[config.mk]
export PLATFORM = ihp-sg13g2
export DESIGN_NAME = buffet_fill_ctrl
export DESIGN_NICKNAME = d
export VERILOG_FILES = /design/src/rtl/buffet_fill_pkg.sv /design/src/rtl/buffet_credit_counter.sv /design/src/rtl/buffet_fill_ctrl.sv
export SDC_FILE = /design/constraint.sdc
export NUM_CORES = 1
export LEC_CHECK = 0
export BUFFER_PORTS_ARGS = -buffer_cell sg13g2_buf_2
export CAP_MARGIN = 25
export CELL_PAD_IN_SITES_DETAIL_PLACEMENT = 0
export CELL_PAD_IN_SITES_GLOBAL_PLACEMENT = 2
export CORE_ASPECT_RATIO = 1.75
export CORE_MARGIN = 20
export CORE_UTILIZATION = 27
export CTS_CLUSTER_DIAMETER = 40
export CTS_CLUSTER_SIZE = 7
export DETAILED_ROUTE_END_ITERATION = 16
export GPL_TIMING_DRIVEN = 0
export PLACE_DENSITY = 0.74
export SLEW_MARGIN = 20
export SYNTH_ARGS = -nofsm -noshare
export SYNTH_HDL_FRONTEND = slang
export SYNTH_SLANG_ARGS = --single-unit
[constraint.sdc]
create_clock -name clk -period 3.1 [get_ports clk]
set_input_delay 0.93 -clock clk [delete_from_list [all_inputs] [get_ports clk]]
set_output_delay 0.93 -clock clk [all_outputs]
set_load 0.1 [all_outputs]
[src/rtl/buffet_fill_pkg.sv]
// Shared types and helpers for the buffet fill controller.
//   fill_state_e : fill FSM states
//   count_width  : bits needed to hold the values 0..max_val inclusive
package buffet_fill_pkg;

    typedef enum logic [1:0] {
        StIdle,
        StIssue,
        StDrain,
        StDone
    } fill_state_e;

    // Equivalent to clog2(max_val + 1), never less than 1.
    function automatic int unsigned count_width(input int unsigned max_val);
        longint unsigned lim;
        longint unsigned mv;
        int unsigned     w;
        lim = 2;
        mv  = longint'(max_val);
        w   = 1;
        while (lim <= mv) begin
            lim = lim * 2;
            w   = w + 1;
        end
        return w;
    endfunction

endpackage

[src/rtl/buffet_credit_counter.sv]
// Local credit pool mirroring free buffet slots.
// Ports:
//   clk, reset_i : clock and synchronous active-high reset (count returns to SIZE)
//   add_amt      : number of slots returned by the buffet
//   add_valid    : add_amt is valid this cycle
//   take         : one slot reserved for an issued request
//   count        : current credit count, 0..SIZE
//   nonzero      : count != 0
//   overflow     : sticky, set when a return would push the pool above SIZE
module buffet_credit_counter
    import buffet_fill_pkg::*;
#(
    parameter int unsigned SIZE      = 256,
    parameter int unsigned IDX_WIDTH = 8,
    localparam int unsigned CntW     = count_width(SIZE)
) (
    input  logic                 clk,
    input  logic                 reset_i,
    input  logic [IDX_WIDTH-1:0] add_amt,
    input  logic                 add_valid,
    input  logic                 take,
    output logic [CntW-1:0]      count,
    output logic                 nonzero,
    output logic                 overflow
);

    // One spare bit so count + add never wraps before the clamp compare.
    localparam int unsigned SumW = ((CntW > IDX_WIDTH) ? CntW : IDX_WIDTH) + 1;

    logic [CntW-1:0] count_q, count_d;
    logic            overflow_q, overflow_d;
    logic [SumW-1:0] sum;
    logic            take_ok;

    // A take on an empty pool would wrap; the caller never does this.
    assign take_ok = take && (count_q != '0);

    always_comb begin
        count_d    = count_q;
        overflow_d = overflow_q;
        sum        = SumW'(count_q)
                   + (add_valid ? SumW'(add_amt) : SumW'(0))
                   - SumW'(take_ok);
        if (sum > SumW'(SIZE)) begin
            count_d    = CntW'(SIZE);
            overflow_d = 1'b1;
        end else begin
            count_d = sum[CntW-1:0];
        end
    end

    always_ff @(posedge clk) begin
        if (reset_i) begin
            count_q    <= CntW'(SIZE);
            overflow_q <= 1'b0;
        end else begin
            count_q    <= count_d;
            overflow_q <= overflow_d;
        end
    end

    assign count    = count_q;
    assign nonzero  = (count_q != '0);
    assign overflow = overflow_q;

endmodule

[src/rtl/buffet_fill_ctrl.sv]
// Buffet fill controller: turns a (base, length) fill command into in-order
// memory word reads and forwards the responses to the buffet push port.
// Every request first reserves a buffet slot from a local credit pool that the
// buffet replenishes, so pushes can never overrun buffet storage.
// Ports:
//   clk, reset_i                 : clock, synchronous active-high reset
//   cmd_addr/len/valid/ready     : fill command (word address, length in words)
//   mem_req_addr/valid/ready     : memory read request
//   mem_resp_data/valid/ready    : in-order memory read response
//   push_data/valid/ready        : buffet push port
//   credit_in/valid/ready        : freed slots returned by the buffet
//   busy                         : a command is in progress
//   done                         : one-cycle pulse at command completion
//   credit_err                   : sticky, credit pool overflowed
module buffet_fill_ctrl
    import buffet_fill_pkg::*;
#(
    parameter int unsigned IDX_WIDTH       = 8,
    parameter int unsigned DATA_WIDTH      = 32,
    parameter int unsigned ADDR_WIDTH      = 32,
    parameter int unsigned LEN_WIDTH       = 16,
    parameter int unsigned SIZE            = 256,
    parameter int unsigned MAX_OUTSTANDING = 8
) (
    input  logic                  clk,
    input  logic                  reset_i,
    input  logic [ADDR_WIDTH-1:0] cmd_addr,
    input  logic [LEN_WIDTH-1:0]  cmd_len,
    input  logic                  cmd_valid,
    output logic                  cmd_ready,
    output logic [ADDR_WIDTH-1:0] mem_req_addr,
    output logic                  mem_req_valid,
    input  logic                  mem_req_ready,
    input  logic [DATA_WIDTH-1:0] mem_resp_data,
    input  logic                  mem_resp_valid,
    output logic                  mem_resp_ready,
    output logic [DATA_WIDTH-1:0] push_data,
    output logic                  push_data_valid,
    input  logic                  push_data_ready,
    input  logic [IDX_WIDTH-1:0]  credit_in,
    input  logic                  credit_in_valid,
    output logic                  credit_in_ready,
    output logic                  busy,
    output logic                  done,
    output logic                  credit_err
);

    localparam int unsigned CntW = count_width(SIZE);
    localparam int unsigned OutW = count_width(MAX_OUTSTANDING);

    fill_state_e           state_q, state_d;
    logic [ADDR_WIDTH-1:0] cur_addr_q, cur_addr_d;
    logic [LEN_WIDTH-1:0]  remaining_q, remaining_d;
    logic [OutW-1:0]       outstanding_q, outstanding_d;
    logic [DATA_WIDTH-1:0] push_data_q, push_data_d;
    logic                  push_valid_q, push_valid_d;

    logic [CntW-1:0]       credit_cnt;
    logic                  credit_nonzero;
    logic                  req_fire;
    logic                  resp_fire;
    logic                  resp_load;
    logic                  push_fire;

    buffet_credit_counter #(
        .SIZE      (SIZE),
        .IDX_WIDTH (IDX_WIDTH)
    ) u_credit (
        .clk       (clk),
        .reset_i   (reset_i),
        .add_amt   (credit_in),
        .add_valid (credit_in_valid && credit_in_ready),
        .take      (req_fire),
        .count     (credit_cnt),
        .nonzero   (credit_nonzero),
        .overflow  (credit_err)
    );

    assign credit_in_ready = 1'b1;

    assign req_fire  = mem_req_valid && mem_req_ready;
    assign push_fire = push_valid_q && push_data_ready;
    assign resp_fire = mem_resp_valid && mem_resp_ready;
    // Responses while idle are accepted but dropped: nothing asked for them.
    assign resp_load = resp_fire && (state_q != StIdle);

    // The output register can take a new word whenever it is empty or draining.
    assign mem_resp_ready  = !push_valid_q || push_data_ready;
    assign push_data       = push_data_q;
    assign push_data_valid = push_valid_q;
    assign mem_req_addr    = cur_addr_q;

    // Fill FSM; mem_req_valid is a function of registered state only.
    always_comb begin
        state_d       = state_q;
        cur_addr_d    = cur_addr_q;
        remaining_d   = remaining_q;
        cmd_ready     = 1'b0;
        mem_req_valid = 1'b0;
        busy          = 1'b1;
        done          = 1'b0;
        unique case (state_q)
            StIdle: begin
                cmd_ready = 1'b1;
                busy      = 1'b0;
                if (cmd_valid) begin
                    cur_addr_d  = cmd_addr;
                    remaining_d = cmd_len;
                    state_d     = (cmd_len == '0) ? StDone : StIssue;
                end
            end
            StIssue: begin
                mem_req_valid = (remaining_q != '0) && credit_nonzero
                             && (outstanding_q < OutW'(MAX_OUTSTANDING));
                if (mem_req_valid && mem_req_ready) begin
                    cur_addr_d  = cur_addr_q + ADDR_WIDTH'(1);
                    remaining_d = remaining_q - LEN_WIDTH'(1);
                    if (remaining_q == LEN_WIDTH'(1)) begin
                        state_d = StDrain;
                    end
                end
            end
            StDrain: begin
                if ((outstanding_q == '0) && !push_valid_q) begin
                    state_d = StDone;
                end
            end
            StDone: begin
                done    = 1'b1;
                state_d = StIdle;
            end
            default: begin
                state_d = StIdle;
            end
        endcase
    end

    // Outstanding spans issue to push, so it also covers the output register.
    always_comb begin
        outstanding_d = outstanding_q;
        if (req_fire && !push_fire) begin
            outstanding_d = outstanding_q + OutW'(1);
        end else if (!req_fire && push_fire) begin
            outstanding_d = outstanding_q - OutW'(1);
        end
    end

    always_comb begin
        push_data_d  = push_data_q;
        push_valid_d = push_valid_q;
        if (resp_load) begin
            push_data_d  = mem_resp_data;
            push_valid_d = 1'b1;
        end else if (push_fire) begin
            push_valid_d = 1'b0;
        end
    end

    always_ff @(posedge clk) begin
        if (reset_i) begin
            state_q       <= StIdle;
            cur_addr_q    <= '0;
            remaining_q   <= '0;
            outstanding_q <= '0;
            push_data_q   <= '0;
            push_valid_q  <= 1'b0;
        end else begin
            state_q       <= state_d;
            cur_addr_q    <= cur_addr_d;
            remaining_q   <= remaining_d;
            outstanding_q <= outstanding_d;
            push_data_q   <= push_data_d;
            push_valid_q  <= push_valid_d;
        end
    end

    credit_in_range: assert property (@(posedge clk) disable iff (reset_i)
        credit_cnt <= CntW'(SIZE));

    outstanding_in_range: assert property (@(posedge clk) disable iff (reset_i)
        outstanding_q <= OutW'(MAX_OUTSTANDING));

endmodule

[ihp-sg13g2_excerpts/config.mk]
# Some lines of ihp-sg13g2/config.mk
# A value set with ?= is a default, which the design's own settings replace.
export DONT_USE_CELLS += \
sg13g2_lgcp_1 \
sg13g2_sighold \
sg13g2_slgcp_1 \
sg13g2_dfrbp_2
export IO_PLACER_V ?= Metal2
export IO_PLACER_H ?= Metal3
export CORE_MARGIN ?= 17.5
export PLACE_DENSITY ?= 0.65
export MIN_ROUTING_LAYER    ?= Metal2
export MAX_ROUTING_LAYER    ?= Metal5
[ihp-sg13g2_excerpts/tech.lef]
# Some lines of ihp-sg13g2/lef/sg13g2_tech.lef
LAYER Metal2
  TYPE ROUTING ;
  DIRECTION VERTICAL ;
  PITCH 0.48 ;
  WIDTH 0.20 ;
END Metal2
LAYER Metal3
  TYPE ROUTING ;
  DIRECTION HORIZONTAL ;
  PITCH 0.42 ;
  WIDTH 0.20 ;
END Metal3
LAYER Metal4
  TYPE ROUTING ;
  DIRECTION VERTICAL ;
  PITCH 0.48 ;
  WIDTH 0.20 ;
END Metal4
LAYER Metal5
  TYPE ROUTING ;
  DIRECTION HORIZONTAL ;
  PITCH 0.42 ;
  WIDTH 0.20 ;
END Metal5
# Some lines of ihp-sg13g2/lef/sg13g2_stdcell.lef
SITE CoreSite
  CLASS CORE ;
  SIZE 0.48 BY 3.78 ;
END CoreSite
[ihp-sg13g2_excerpts/setRC.tcl]
# Some lines of ihp-sg13g2/setRC.tcl
# Resistance in kohm and capacitance in pF, per um of wire. Final timing uses extracted values instead.
set_layer_rc -layer Metal2 -resistance 2.53519E-03 -capacitance 1.69121E-04
set_layer_rc -layer Metal3 -resistance 1.54329E-03 -capacitance 1.82832E-04
set_layer_rc -layer Metal4 -resistance 6.31424E-04 -capacitance 1.66454E-04
set_layer_rc -layer Metal5 -resistance 6.84051E-04 -capacitance 8.57431E-05
set_wire_rc -signal -resistance 2.07259E-03 -capacitance 1.73072E-04
set_wire_rc -clock -resistance 2.48603E-03 -capacitance 1.44812E-04
[ihp-sg13g2_excerpts/cells.lib]
/* Parts of the Liberty data used for synthesis and timing (excerpt, values as in the source).
   Cells: for some kinds of gate, the type with the most total area after synthesis of run 1. Some
   cells of the worst setup path after synthesis of run 1 are included. Delay tables are given for
   some arcs of that path. Other cells, attributes and tables are omitted. */
/* ihp-sg13g2/lib/sg13g2_stdcell_typ_1p20V_25C.lib */
library (sg13g2_stdcell_typ_1p20V_25C) {
  delay_model : table_lookup;
  capacitive_load_unit (1,pf);
  leakage_power_unit : "1pW";
  time_unit : "1ns";
  voltage_unit : "1V";
  nom_temperature : 25;
  nom_voltage : 1.2;
  operating_conditions (sg13g2_stdcell_typ_1p20V_25C) {
    process : 1;
    temperature : 25;
    voltage : 1.2;
  }
  lu_table_template (TIMING_DELAY_7x7ds1) {
    variable_1 : input_net_transition;
    variable_2 : total_output_net_capacitance;
  }
  cell (sg13g2_a21oi_1) {
    area : 9.072;
    cell_leakage_power : 114.477;
    pin (Y) {
      direction : "output";
      function : "!((A1*A2)+B1)";
      max_capacitance : 0.3;
    }
    pin (A1) {
      direction : "input";
      capacitance : 0.00301392;
    }
    pin (A2) {
      direction : "input";
      capacitance : 0.00304949;
    }
    pin (B1) {
      direction : "input";
      capacitance : 0.00287829;
    }
  }
  cell (sg13g2_buf_1) {
    area : 7.2576;
    pin (X) {
      direction : "output";
      function : "A";
      max_capacitance : 0.3;
      timing () {
        related_pin : "A";
        timing_sense : positive_unate;
        timing_type : combinational;
        cell_fall (TIMING_DELAY_7x7ds1) {
          index_1 ("0.0186, 0.0966, 0.174, 0.3294, 0.6408, 1.263, 2.5074");
          index_2 ("0.001, 0.0234, 0.039, 0.0648, 0.108, 0.18, 0.3");
          values ( \
            "0.0526983, 0.107891, 0.142774, 0.200168, 0.296146, 0.455843, 0.722237", \
            "0.0854813, 0.142136, 0.177085, 0.234525, 0.330515, 0.491617, 0.756459", \
            "0.105421, 0.163464, 0.198522, 0.256115, 0.352066, 0.511884, 0.778005", \
            "0.132725, 0.194589, 0.229552, 0.287209, 0.383192, 0.54323, 0.809102", \
            "0.16867, 0.237272, 0.27227, 0.32979, 0.425438, 0.585066, 0.851331", \
            "0.212305, 0.292907, 0.329177, 0.387075, 0.482603, 0.641712, 0.908017", \
            "0.262584, 0.362418, 0.402889, 0.463657, 0.559591, 0.719389, 0.985341" \
          );
        }
      }
    }
    pin (A) {
      direction : "input";
      capacitance : 0.00226339;
    }
  }
  cell (sg13g2_dfrbpq_1) {
    area : 48.9888;
    cell_leakage_power : 510.516;
    pin (Q) {
      direction : "output";
      function : "IQ";
      max_capacitance : 0.3;
    }
    pin (CLK) {
      direction : "input";
      capacitance : 0.00276968;
    }
    pin (D) {
      direction : "input";
      capacitance : 0.00141962;
    }
    pin (RESET_B) {
      direction : "input";
      capacitance : 0.00508666;
    }
    ff (IQ,IQN) {
      clear : "RESET_B'";
      clocked_on : "CLK";
      next_state : "D";
    }
  }
  cell (sg13g2_inv_1) {
    area : 5.4432;
    pin (Y) {
      direction : "output";
      function : "!(A)";
      max_capacitance : 0.3;
      timing () {
        related_pin : "A";
        timing_sense : negative_unate;
        timing_type : combinational;
        cell_fall (TIMING_DELAY_7x7ds1) {
          index_1 ("0.0186, 0.0966, 0.174, 0.3294, 0.6408, 1.263, 2.5074");
          index_2 ("0.001, 0.0234, 0.039, 0.0648, 0.108, 0.18, 0.3");
          values ( \
            "0.0198838, 0.0721482, 0.106608, 0.163526, 0.258838, 0.417664, 0.68239", \
            "0.0396842, 0.11785, 0.155482, 0.21366, 0.309006, 0.467732, 0.732414", \
            "0.0504068, 0.151895, 0.196172, 0.259858, 0.357974, 0.517016, 0.781368", \
            "0.0639681, 0.20284, 0.259958, 0.33725, 0.447722, 0.613551, 0.87889", \
            "0.0825663, 0.278092, 0.355484, 0.457674, 0.59548, 0.788178, 1.07181", \
            "0.10692, 0.382434, 0.493138, 0.633677, 0.820791, 1.06594, 1.40599", \
            "0.138582, 0.518518, 0.678865, 0.883179, 1.1421, 1.4823, 1.92415" \
          );
        }
      }
    }
    pin (A) {
      direction : "input";
      capacitance : 0.00286745;
    }
  }
  cell (sg13g2_nand2_1) {
    area : 7.2576;
    cell_leakage_power : 81.2456;
    pin (Y) {
      direction : "output";
      function : "!(A*B)";
      max_capacitance : 0.3;
    }
    pin (A) {
      direction : "input";
      capacitance : 0.00288593;
    }
    pin (B) {
      direction : "input";
      capacitance : 0.00297812;
    }
  }
  cell (sg13g2_nor2_1) {
    area : 7.2576;
    pin (Y) {
      direction : "output";
      function : "!(A+B)";
      max_capacitance : 0.3;
      timing () {
        related_pin : "A";
        timing_sense : negative_unate;
        timing_type : combinational;
        cell_rise (TIMING_DELAY_7x7ds1) {
          index_1 ("0.0186, 0.0966, 0.174, 0.3294, 0.6408, 1.263, 2.5074");
          index_2 ("0.001, 0.0234, 0.039, 0.0648, 0.108, 0.18, 0.3");
          values ( \
            "0.0419479, 0.172917, 0.262696, 0.410879, 0.65908, 1.07259, 1.76256", \
            "0.0656106, 0.20404, 0.294121, 0.442904, 0.691418, 1.10509, 1.79543", \
            "0.078468, 0.231196, 0.322426, 0.471306, 0.720053, 1.13415, 1.82326", \
            "0.0942048, 0.278964, 0.376611, 0.528871, 0.778382, 1.19248, 1.88214", \
            "0.113173, 0.354733, 0.468592, 0.635964, 0.89528, 1.31255, 2.0027", \
            "0.138483, 0.462657, 0.607311, 0.806095, 1.09842, 1.54006, 2.23976", \
            "0.171975, 0.607649, 0.801928, 1.06065, 1.41535, 1.92632, 2.68189" \
          );
        }
      }
    }
    pin (A) {
      direction : "input";
      capacitance : 0.00304068;
    }
    pin (B) {
      direction : "input";
      capacitance : 0.00291906;
    }
  }
  cell (sg13g2_o21ai_1) {
    area : 9.072;
    cell_leakage_power : 126.64;
    pin (Y) {
      direction : "output";
      function : "!((A1+A2)*B1)";
      max_capacitance : 0.3;
    }
    pin (A1) {
      direction : "input";
      capacitance : 0.00337155;
    }
    pin (A2) {
      direction : "input";
      capacitance : 0.0033406;
    }
    pin (B1) {
      direction : "input";
      capacitance : 0.00320963;
    }
  }
}
== Cells and area after synthesis of run 1, for the excerpt's cell types ==
{| class="wikitable"
|+ Cells by type
! library cell !! number !! area (sq um)
|-
| dfrbpq_1 || 97 || 4751.9
|-
| nand2_1 || 114 || 827.4
|-
| o21ai_1 || 81 || 734.8
|-
| a21oi_1 || 72 || 653.2
|-
| buf_1 || 57 || 413.7
|-
| nor2_1 || 55 || 399.2
|-
| inv_1 || 39 || 212.3
|-
| other types (28) || 268 || 3141.1
|-
| all cells || 783 || 11133.5
|}

== Slew, load and delay along the worst setup path after synthesis of run 1 ==
Ideal clock, no wire load.

* Path kind: register to output
* Launch clock arrival: 0.0000 ns

{| class="wikitable"
|+ Arc by arc
! library cell !! timing arc !! edges !! input transition (ns) !! fanout !! load capacitance (pF) !! arc delay (ns)
|-
| dfrbpq_1 || CLK->Q || rise->fall || 0.0000 || 1 || 0.0022 || 0.1483
|-
| buf_1 || A->X || fall->fall || 0.0180 || 9 || 0.0249 || 0.1110
|-
| nor2_1 || A->Y || fall->rise || 0.0842 || 3 || 0.1061 || 0.6752
|-
| inv_1 || A->Y || rise->fall || 0.8709 || 3 || 0.1058 || 0.6707
|}

* Arrival: 1.6052 ns
* Data required time: 2.1700 ns
* Setup slack: 0.5648 ns

==> results of run 1 <==
==> stage by stage <==
| stage | setup slack [ps] | hold slack, ps |
|---|---|---|
| floorplan | 565 | 283 |
| global placement | 288 | 285 |
| detailed placement | 186 | 287 |
| CTS | 279 | 296 |
| global route | 175 | 311 |
| finish | 323 | 294 |
==> layout by cell type (no fill, tap or decap), types with 4 or more instances in the layout <==
master	instances
a21o_1	20
and4_1	8
or2_1	10
a221oi_1	21
nor3_2	6
nor4_1	10
nor3_1	23
inv_1	54
nand3_1	23
nor2_1	55
buf_16	16
mux2_1	9
a22oi_1	38
nand4_1	5
a21oi_1	72
nand2b_1	13
buf_1	98
nand2_1	114
xor2_1	6
dfrbpq_1	97
xnor2_1	17
and2_1	21
o21ai_1	81
nor2b_1	10
tiehi	98
nor4_2	4
buf_2	167
==> layout make-up <==
type	count	area, sq um	share of cell area (%)
Multi-Input combinational cell	580	5630	39.0
Sequential cell	97	4750	32.9
Timing Repair Buffer	202	1760	12.2
Clock buffer	17	749	5.19
Buffer	66	530	3.67
Tie cell	98	711	4.93
Clock inverter	15	81.6	0.566
Inverter	39	212	1.47
==> kinds of logic (layout without fill, tap and decap cells) <==
logic type / after synthesis / count (layout) / synth area share [%]
simple gates: 315 / 315 / 24.8
compound gates: 233 / 233 / 21.3
buf+inv: 105 / 339 / 6.67
flops: 97 / 97 / 42.7
xor+xnor: 23 / 23 / 3.00
mux: 9 / 9 / 1.47
other cells: 1 / 98 / 0.0652
==> routing by layer <==
metal   part of all wire (%)  vias to the layer above  wire, um  GRT usage [%]
Metal1                     -                     3377         -              -
Metal2                    61                     2979     21600           23.0
Metal3                    36                      119     12800           10.2
Metal4                   3.7                        0      1340          0.452
Metal5                     0                        -         0              0
==> final timing paths <==
kind	from	end	cells after the start
worst max register to register	remaining_q[0]	mem_req_addr[31]	12
worst min-delay path	push_data[11]	push_data[11]	2
worst min register to register	push_data[11]	push_data[11]	2
worst max-delay path	state_q[0]	mem_req_valid	7
==> flip-flops by register name (all words and copies together) (netlist names) <==
| register | flops |
|---|---|
| mem_req_addr | 32 |
| push_data | 32 |
| remaining_q | 16 |
| u_credit.count | 9 |
| outstanding_q | 4 |
| state_q | 2 |
| push_data_valid | 1 |
| u_credit.overflow | 1 |
==> power groups by stage <==
stage               Combinational (uW)  Sequential, uW  Clock (uW)
detailed placement                1430            2010           0
floorplan                          769            2250           0
finish                            1430            1990        1220
global route                      1560            2010        1300
CTS                               1430            1990        1240
global placement                  1390            2010           0
==> critical path, cell delays in order, from the launching register on <==
cell	delay, ps
dfrbpq_1	170
buf_2	90
inv_1	140
nor2_1	200
buf_1	170
buf_1	240
and4_1	270
buf_2	250
==> run metrics, run 1 <==
die height 309 um; Vias/cell 5.81; first-pass GRT wire length 51.4 mm; largest net degree at the start of global routing 17; Post-CTS Repair Setup Buffers 0; VDD IR max between 2 and 3 mV; pins over their slew limit 0; Post-CTS Hold Buffers 0; Setup crit end kind output port; worst reg-to-reg setup slack 630 ps; Syn Inst Count 783; vias in the first global route 6,487; TAP cells 0; later-pin clock latency in the skew report 310 ps; final wirelength 35.7 mm; Synth area leader dfrbpq_1; RSZ-0062 raised after global routing false; initial antenna violation count 0; Fmax approximately 0.36 GHz; drt first pass iters 5; Power Internal approximately 3100 uW; depth of the CTS H-tree 4; max-fanout violation count 1; Worst Path Required 2170 ps; Initial Utilization 27.5%; Post-DP Area 0.0136 sq mm; Overall Global Routing Usage between 8 and 9%; CTS Buf Count 17; Sw Share 32.1%; top cells by area, synth dfrbpq_1 43%, nand2_1 7.4%, o21ai_1 6.6%, a21oi_1 5.9%, buf_1 3.7%; CTS tree built; CTS resizes 0; TNS Setup 0 ps; switching power 1490 uW; Synth Flop Type dfrbpq_1; Worst Hold Class flop to flop; I/O pin cnt 167; die area 0.0597 sq mm; core area 0.0405 sq mm; LEAKAGE 1.67 uW; Netlist cell types 35; CTS root buf buf_8; share of cells above drive strength 1 between 10% and 20%; Tmin final 2780 ps; Setup Crit Path Kind flop to output port; WP data arrival 1850 ps; via count about 6,500; ant diodes 0; Comb pwr share 30.8%; chip width between 150 and 200 um; Synth Area per Inst 14.2 sq um; global route total overflow 0; sequential fraction of the synthesis area 42.7%; post-synth top area share ~43%; period utilisation layout 89.6%; Final Hold Vio Count 0; WL/cell 32.1 um; Syn Std Cell Area 0.0111 sq mm; Worst-path clk slew 30 ps; # placed instances 1,082; Worst Skew ~10 ps; most frequent cell after synthesis nand2_1; post-synthesis register bit count slightly below 100; # DRC 0; Yosys Warn Count 1; crit-path max FO 8; Layout Nets between 1,000 and 1,500; Worst Max-Slew Pin Slew 345 ps; CTS sink cnt 97; run status complete, but fails checks; fin cells 1,114; CTS max path bufs 2; dpl hpwl 29.7 mm; cell area after layout 0.0144 sq mm; Rel. slew slack 86.2%; violated checks max-fanout violations; Setup violations, final 0; top cells by count, synth 114 x nand2_1, 97 x dfrbpq_1, 81 x o21ai_1, 72 x a21oi_1, 57 x buf_1; post-layout util 35.6%; DRT iter0 DRCs 393; startpoint type of the worst setup path flop; Port Buffer Count between 150 and 200; Core Rows 70; number of fill cells in the layout 2,786; Post-DRT Antenna Nets 0; routability congestion estimate 0.494; synthesis-to-layout area growth 29.6%; clock group share of total power 26.2%; Reg power frac between 40% and 50%; Final Total Pwr 4630 uW; Max Cap Viol 0; pwr/cell area 321 mW/mm^2
Note: power is estimated with default switching activity, not from simulation.
==> run 2, diff against run 1 <==
--- a/config.mk
+++ b/config.mk
@@ -5,7 +5,7 @@
 export SDC_FILE = /design/constraint.sdc
 export NUM_CORES = 1
 export LEC_CHECK = 0
-export BUFFER_PORTS_ARGS = -buffer_cell sg13g2_buf_2
+export BUFFER_PORTS_ARGS = -buffer_cell sg13g2_buf_4
 export CAP_MARGIN = 25
 export CELL_PAD_IN_SITES_DETAIL_PLACEMENT = 0
 export CELL_PAD_IN_SITES_GLOBAL_PLACEMENT = 2
==> run metrics, run 2 (synthesized netlist as in run 1, its figures left out) <==
run status complete, but fails checks (unchanged); violated checks max-fanout violations (unchanged); Rel. slew slack 86.4% (was 86.2%); vias in the first global route 6,512 (was 6,487); drt first pass iters 4 (was 5); CTS max path bufs 2 (unchanged); commonest non-fill, non-tap cell in the layout buf_4 (was buf_2); Hold Path Stages 2 (unchanged); Setup crit end kind output port (unchanged); Layout Nets 1,196 (unchanged); post-route setup slack 389 ps (was 323 ps); Worst-path clk slew 30 ps (about the same); number of fill cells in the layout 2,717 (was 2,786); Metal4 Track Usage GR 0.719% (was 0.452%); most frequent CP cell buf_1; CTS Buf Count 17 (unchanged); startpoint type of the worst setup path flop (unchanged); pwr/cell area 307 mW/mm^2 (was 321 mW/mm^2); synthesis-to-layout area growth 37.4% (was 29.6%); hold endpoint push_data[11] (unchanged); core area 0.0405 sq mm (unchanged); R2R cell count 12 (unchanged); slowest CP cell buf_1 (was and4_1); WP data arrival 1780 ps (was 1850 ps); worst reg-to-reg setup slack 610 ps (was 630 ps); final wirelength 36.0 mm (was 35.7 mm); post-layout util 37.8% (was 35.6%); initial antenna violation count 0 (unchanged); DP Worst Slack 166 ps (was 186 ps); TNS Setup 0 ps (unchanged); CTS resizes 0 (unchanged); LEAKAGE 1.64 uW (was 1.67 uW); period utilisation layout 87.5% (was 89.6%); Crit. Startpoint state_q[0] (unchanged); Critical Path Max Stage Delay 280 ps (was 270 ps); share of cells above drive strength 1 18.1% (unchanged); WL/cell 32.3 um (was 32.1 um); FF-to-FF End mem_req_addr[27] (was mem_req_addr[31]); Setup violations, final 0 (unchanged); via count 6,505 (was 6,475); min-delay src push_data[11] (unchanged); later-pin clock latency in the skew report 310 ps (about the same); Vias/cell 5.84 (was 5.81); Final Hold Vio Count 0 (unchanged); CTS root buf buf_8 (unchanged); Port Buffer Count 161 (unchanged); Post-CTS Repair Setup Buffers 0 (unchanged); Initial Utilization 27.5% (unchanged); chip width 194 um (unchanged); die area 0.0597 sq mm (unchanged); depth of the CTS H-tree 4 (unchanged); GR Util Metal3 10.1% (was 10.2%); Metal2 Use GR 23.3% (was 23.0%); ant diodes 0 (unchanged); CTS sink cnt 97 (unchanged); global route total overflow 0 (unchanged); most frequent cells in the layout 162 x buf_4, 114 x nand2_1, 98 x buf_1, 98 x tiehi, 97 x dfrbpq_1 (was 167 x buf_2, 114 x nand2_1, 98 x buf_1, 98 x tiehi, 97 x dfrbpq_1); Worst Hold Class flop to flop (unchanged); DRT iter0 DRCs 429 (was 393); Worst Max-Slew Pin Slew 340 ps (was 345 ps); global route hottest layer Metal2 (unchanged); max-fanout violation count 1 (unchanged); CTS tree built (unchanged); Tmin final 2710 ps (was 2780 ps); Post-DRT Antenna Nets 0 (unchanged); Core Rows 70 (unchanged); RSZ-0062 raised after global routing false (unchanged); TAP cells 0 (unchanged); dpl hpwl 30.2 mm (was 29.7 mm); Setup Crit Path Kind flop to output port (unchanged); Worst Skew 4.96 ps (was 10.5 ps); # DRC 0 (unchanged); Fmax 0.369 GHz (was 0.360 GHz); Crit path max-delay family buffers and inverters (unchanged); VDD IR max 11.4 mV (was 2.78 mV); WP buf/inv 6 (was 5); FF/Latch Area 0.00475 sq mm (unchanged); Final Total Pwr 4700 uW (was 4630 uW); routability congestion estimate 0.494 (unchanged); Crit Reg-Reg Startpoint remaining_q[0] (unchanged); Post-CTS Hold Buffers 0 (unchanged); crit-path max FO 8 (unchanged); largest net degree at the start of global routing 17 (unchanged); Max Cap Viol 0 (unchanged); area of the multi-input gates 0.00563 sq mm (unchanged); first-pass GRT wire length 51.8 mm (was 51.4 mm); Overall Global Routing Usage 8.16% (was 8.07%); Worst Path Required 2170 ps (about the same); die height 309 um (unchanged); crit-path cells buf_2 > buf_1 > buf_1 > buf_1 > buf_1 > and2_1 > buf_4 (was buf_2 > inv_1 > nor2_1 > buf_1 > buf_1 > and4_1 > buf_2); I/O pin cnt 167 (unchanged); pins over their slew limit 0 (unchanged)
[run 2: how the worst max path moves through the flow]
stage / to / slack (ps) / cells past startpoint
after floorplan: busy / 560 / 3
after global placement: u_credit.count[0] / 290 / 11
after detailed placement: mem_req_addr[4] / 170 / 12
after CTS: done / 340 / 7
after global routing: done / 240 / 7
final: done / 390 / 7
[run 2: cell type report]
cell class	instances	area share (%)
Multi-Input combinational cell	580	36.8
Sequential cell	97	31.0
Timing Repair Buffer	202	17.2
Clock buffer	17	4.90
Tie cell	98	4.65
Buffer	66	3.46
Inverter	39	1.39
Clock inverter	15	0.533
[run 2: worst min-delay path, stage by stage (launching register included)]
cell,delay [ps]
dfrbpq_1,180
nand2_1,40
a21oi_1,50
[run 2: per-layer routing]
layer	vias to the layer above	wire [um]
Metal5	-	3
Metal4	2	1800
Metal3	183	12700
Metal2	2951	21500
Metal1	3369	-
[run 2: power by group]
part / switching, uW / total, uW / internal, uW
registers: 91.7 / 2000 / 1900
logic: 970 / 1480 / 514
clock network: 428 / 1220 / 788
[run 2: metrics by stage]
step           area, sq um  cells  hold WS, ps
2_1_floorplan        11800    880          283
3_3_place_gp         14200   1041          289
6_report             15300   1114          298
3_5_place_dp         14500   1082          293
5_1_grt              15300   1114          316
4_1_cts              15300   1114          301
==> run 3, diff against run 2 <==
--- a/config.mk
+++ b/config.mk
@@ -11,12 +11,12 @@
 export CELL_PAD_IN_SITES_GLOBAL_PLACEMENT = 2
 export CORE_ASPECT_RATIO = 1.75
 export CORE_MARGIN = 20
-export CORE_UTILIZATION = 27
+export CORE_UTILIZATION = 34
 export CTS_CLUSTER_DIAMETER = 40
 export CTS_CLUSTER_SIZE = 7
 export DETAILED_ROUTE_END_ITERATION = 16
 export GPL_TIMING_DRIVEN = 0
-export PLACE_DENSITY = 0.74
+export PLACE_DENSITY = 0.89
 export SLEW_MARGIN = 20
 export SYNTH_ARGS = -nofsm -noshare
 export SYNTH_HDL_FRONTEND = slang
==> run metrics, run 3 (synthesized netlist as in run 1, its figures left out) <==
run status complete, but fails checks (unchanged); violated checks max-fanout violations (unchanged); Worst Hold Class flop to flop (unchanged); number of fill cells in the layout 1,984 (was 2,717); # placed instances 1,082 (unchanged); most frequent cells in the layout 162 x buf_4, 114 x nand2_1, 98 x buf_1, 98 x tiehi, 97 x dfrbpq_1 (unchanged); DRT iter0 DRCs 457 (was 429); Port Buffer Count 161 (unchanged); core area 0.0319 sq mm (was 0.0405 sq mm); R2R cell count 12 (unchanged); dpl hpwl 28.1 mm (was 30.2 mm); period utilisation layout 86.2% (was 87.5%); Final Hold Vio Count 0 (unchanged); first-pass GRT wire length 49.2 mm (was 51.8 mm); chip width 177 um (was 194 um); vias in the first global route 6,355 (was 6,512); global route total overflow 0 (unchanged); Critical Path Max Stage Delay 240 ps (was 280 ps); Tmin final 2670 ps (was 2710 ps); CTS tree built (unchanged); startpoint type of the worst setup path flop (unchanged); Setup violations, final 0 (unchanged); die height 279 um (was 309 um); share of cells above drive strength 1 18.1% (unchanged); largest net degree at the start of global routing 17 (unchanged); CTS resizes 0 (unchanged); Worst Skew 7.97 ps (was 4.96 ps); Initial Utilization 34.9% (was 27.5%); crit-path cells buf_2 > inv_1 > nor2_1 > buf_1 > buf_1 > and4_1 > buf_4 (was buf_2 > buf_1 > buf_1 > buf_1 > buf_1 > and2_1 > buf_4); RSZ-0062 raised after global routing false (unchanged); Post-CTS Hold Buffers 0 (unchanged); Max Cap Viol 0 (unchanged); worst reg-to-reg setup slack 690 ps (was 610 ps); initial antenna violation count 0 (unchanged); CTS root buf buf_8 (unchanged); max-fanout violation count 1 (unchanged); I/O pin cnt 167 (unchanged); via count 6,592 (was 6,505); commonest non-fill, non-tap cell in the layout buf_4 (unchanged); Vias/cell 5.92 (was 5.84); Hold Path Stages 2 (unchanged); pwr/cell area 305 mW/mm^2 (was 307 mW/mm^2); Crit Reg-Reg Startpoint remaining_q[0] (unchanged); drt first pass iters 5 (was 4); routability congestion estimate 0.526 (was 0.494); Core Rows 62 (was 70); CTS max path bufs 2 (unchanged); most frequent CP cell buf_1 (unchanged); Worst Path Required 2170 ps (about the same); Worst-path clk slew 30 ps (about the same); slowest CP cell buf_1 (unchanged); die area 0.0494 sq mm (was 0.0597 sq mm); TAP cells 0 (unchanged); synthesis-to-layout area growth 37.4% (unchanged); Layout Nets 1,196 (unchanged); VDD IR max 4.17 mV (was 11.4 mV); hold endpoint push_data[11] (unchanged); crit-path max FO 8 (unchanged); WP data arrival 1740 ps (was 1780 ps); Setup Crit Path Kind flop to output port (unchanged); critical path depth 7 (unchanged); WL/cell 30.2 um (was 32.3 um); fin cells 1,114 (unchanged); later-pin clock latency in the skew report 310 ps (about the same); WP buf/inv 5 (was 6); LEAKAGE 1.12 uW (was 1.64 uW); Overall Global Routing Usage 9.29% (was 8.16%); Crit path max-delay family buffers and inverters (unchanged); ant diodes 0 (unchanged); min-delay src push_data[11] (unchanged); TNS Setup 0 ps (unchanged); depth of the CTS H-tree 4 (unchanged); Fmax 0.374 GHz (was 0.369 GHz); # DRC 0 (unchanged); final wirelength 33.7 mm (was 36.0 mm); CTS sink cnt 97 (unchanged); Post-CTS Repair Setup Buffers 0 (unchanged); pins over their slew limit 0 (unchanged); FF-to-FF End mem_req_addr[30] (was mem_req_addr[27]); Post-DRT Antenna Nets 0 (unchanged); CTS Buf Count 17 (unchanged); Rel. slew slack 86.7% (was 86.4%); Setup crit end kind output port (unchanged); Worst Max-Slew Pin Slew 334 ps (was 340 ps); final hold slack 297 ps (was 298 ps)
run 3: cell counts in the layout (fill, tap and decap cells not counted):
Identical to the previous run, type by type.
run 3: layout make-up:
class,count,area (sq um),area share (%)
plain buffers,66,530,3.46
flip-flops and latches,97,4750,31.0
multi-input cells,580,5630,36.8
clock inverters,15,81.6,0.533
repair buffers,202,2630,17.2
clock buffers,17,749,4.90
inverters,39,212,1.39
tie cells,98,711,4.65
run 3: per-layer routing:
layer	vias to the layer above	global-route usage (%)	routed length, um
Metal2	2976	27.3	19200
Metal5	-	0	0
Metal3	245	11.5	12200
Metal4	0	0.405	2290
Metal1	3371	-	-
run 3: stage by stage:
| step | worst slack, ps | total power (uW) | instance area (sq um) | util [%] |
|---|---|---|---|---|
| 4_1_cts | 389 | 4700 | 15300 | 47.9 |
| 2_1_floorplan | 565 | 3020 | 11800 | - |
| 5_1_grt | 249 | 4880 | 15300 | 47.9 |
| 3_3_place_gp | 278 | 3440 | 14200 | 44.4 |
| 6_report | 427 | 4670 | 15300 | 47.9 |
| 3_5_place_dp | 185 | 3480 | 14500 | 45.3 |
run 3: worst max path at each step:
| stage | startpoint | to | slack [ps] |
|---|---|---|---|
| floorplan | state_q[1] | busy | 560 |
| global placement | credit_in[2] | u_credit.count[0] | 280 |
| detailed placement | credit_in_valid | u_credit.count[0] | 190 |
| CTS | state_q[0] | mem_req_valid | 390 |
| global route | state_q[0] | mem_req_valid | 250 |
| finish | state_q[0] | mem_req_valid | 430 |
run 3: report_power, final:
group	internal (uW)	switching (uW)	total (uW)
Sequential	1900	87.1	1990
Clock	788	419	1210
Combinational	514	962	1480
Total	3210	1470	4670
run 3: tightest hold or removal path: cells and delay by family (launching register included):
family          cells  cell delay [ps]
flops               1              180
compound gates      1               50
simple gates        1               30
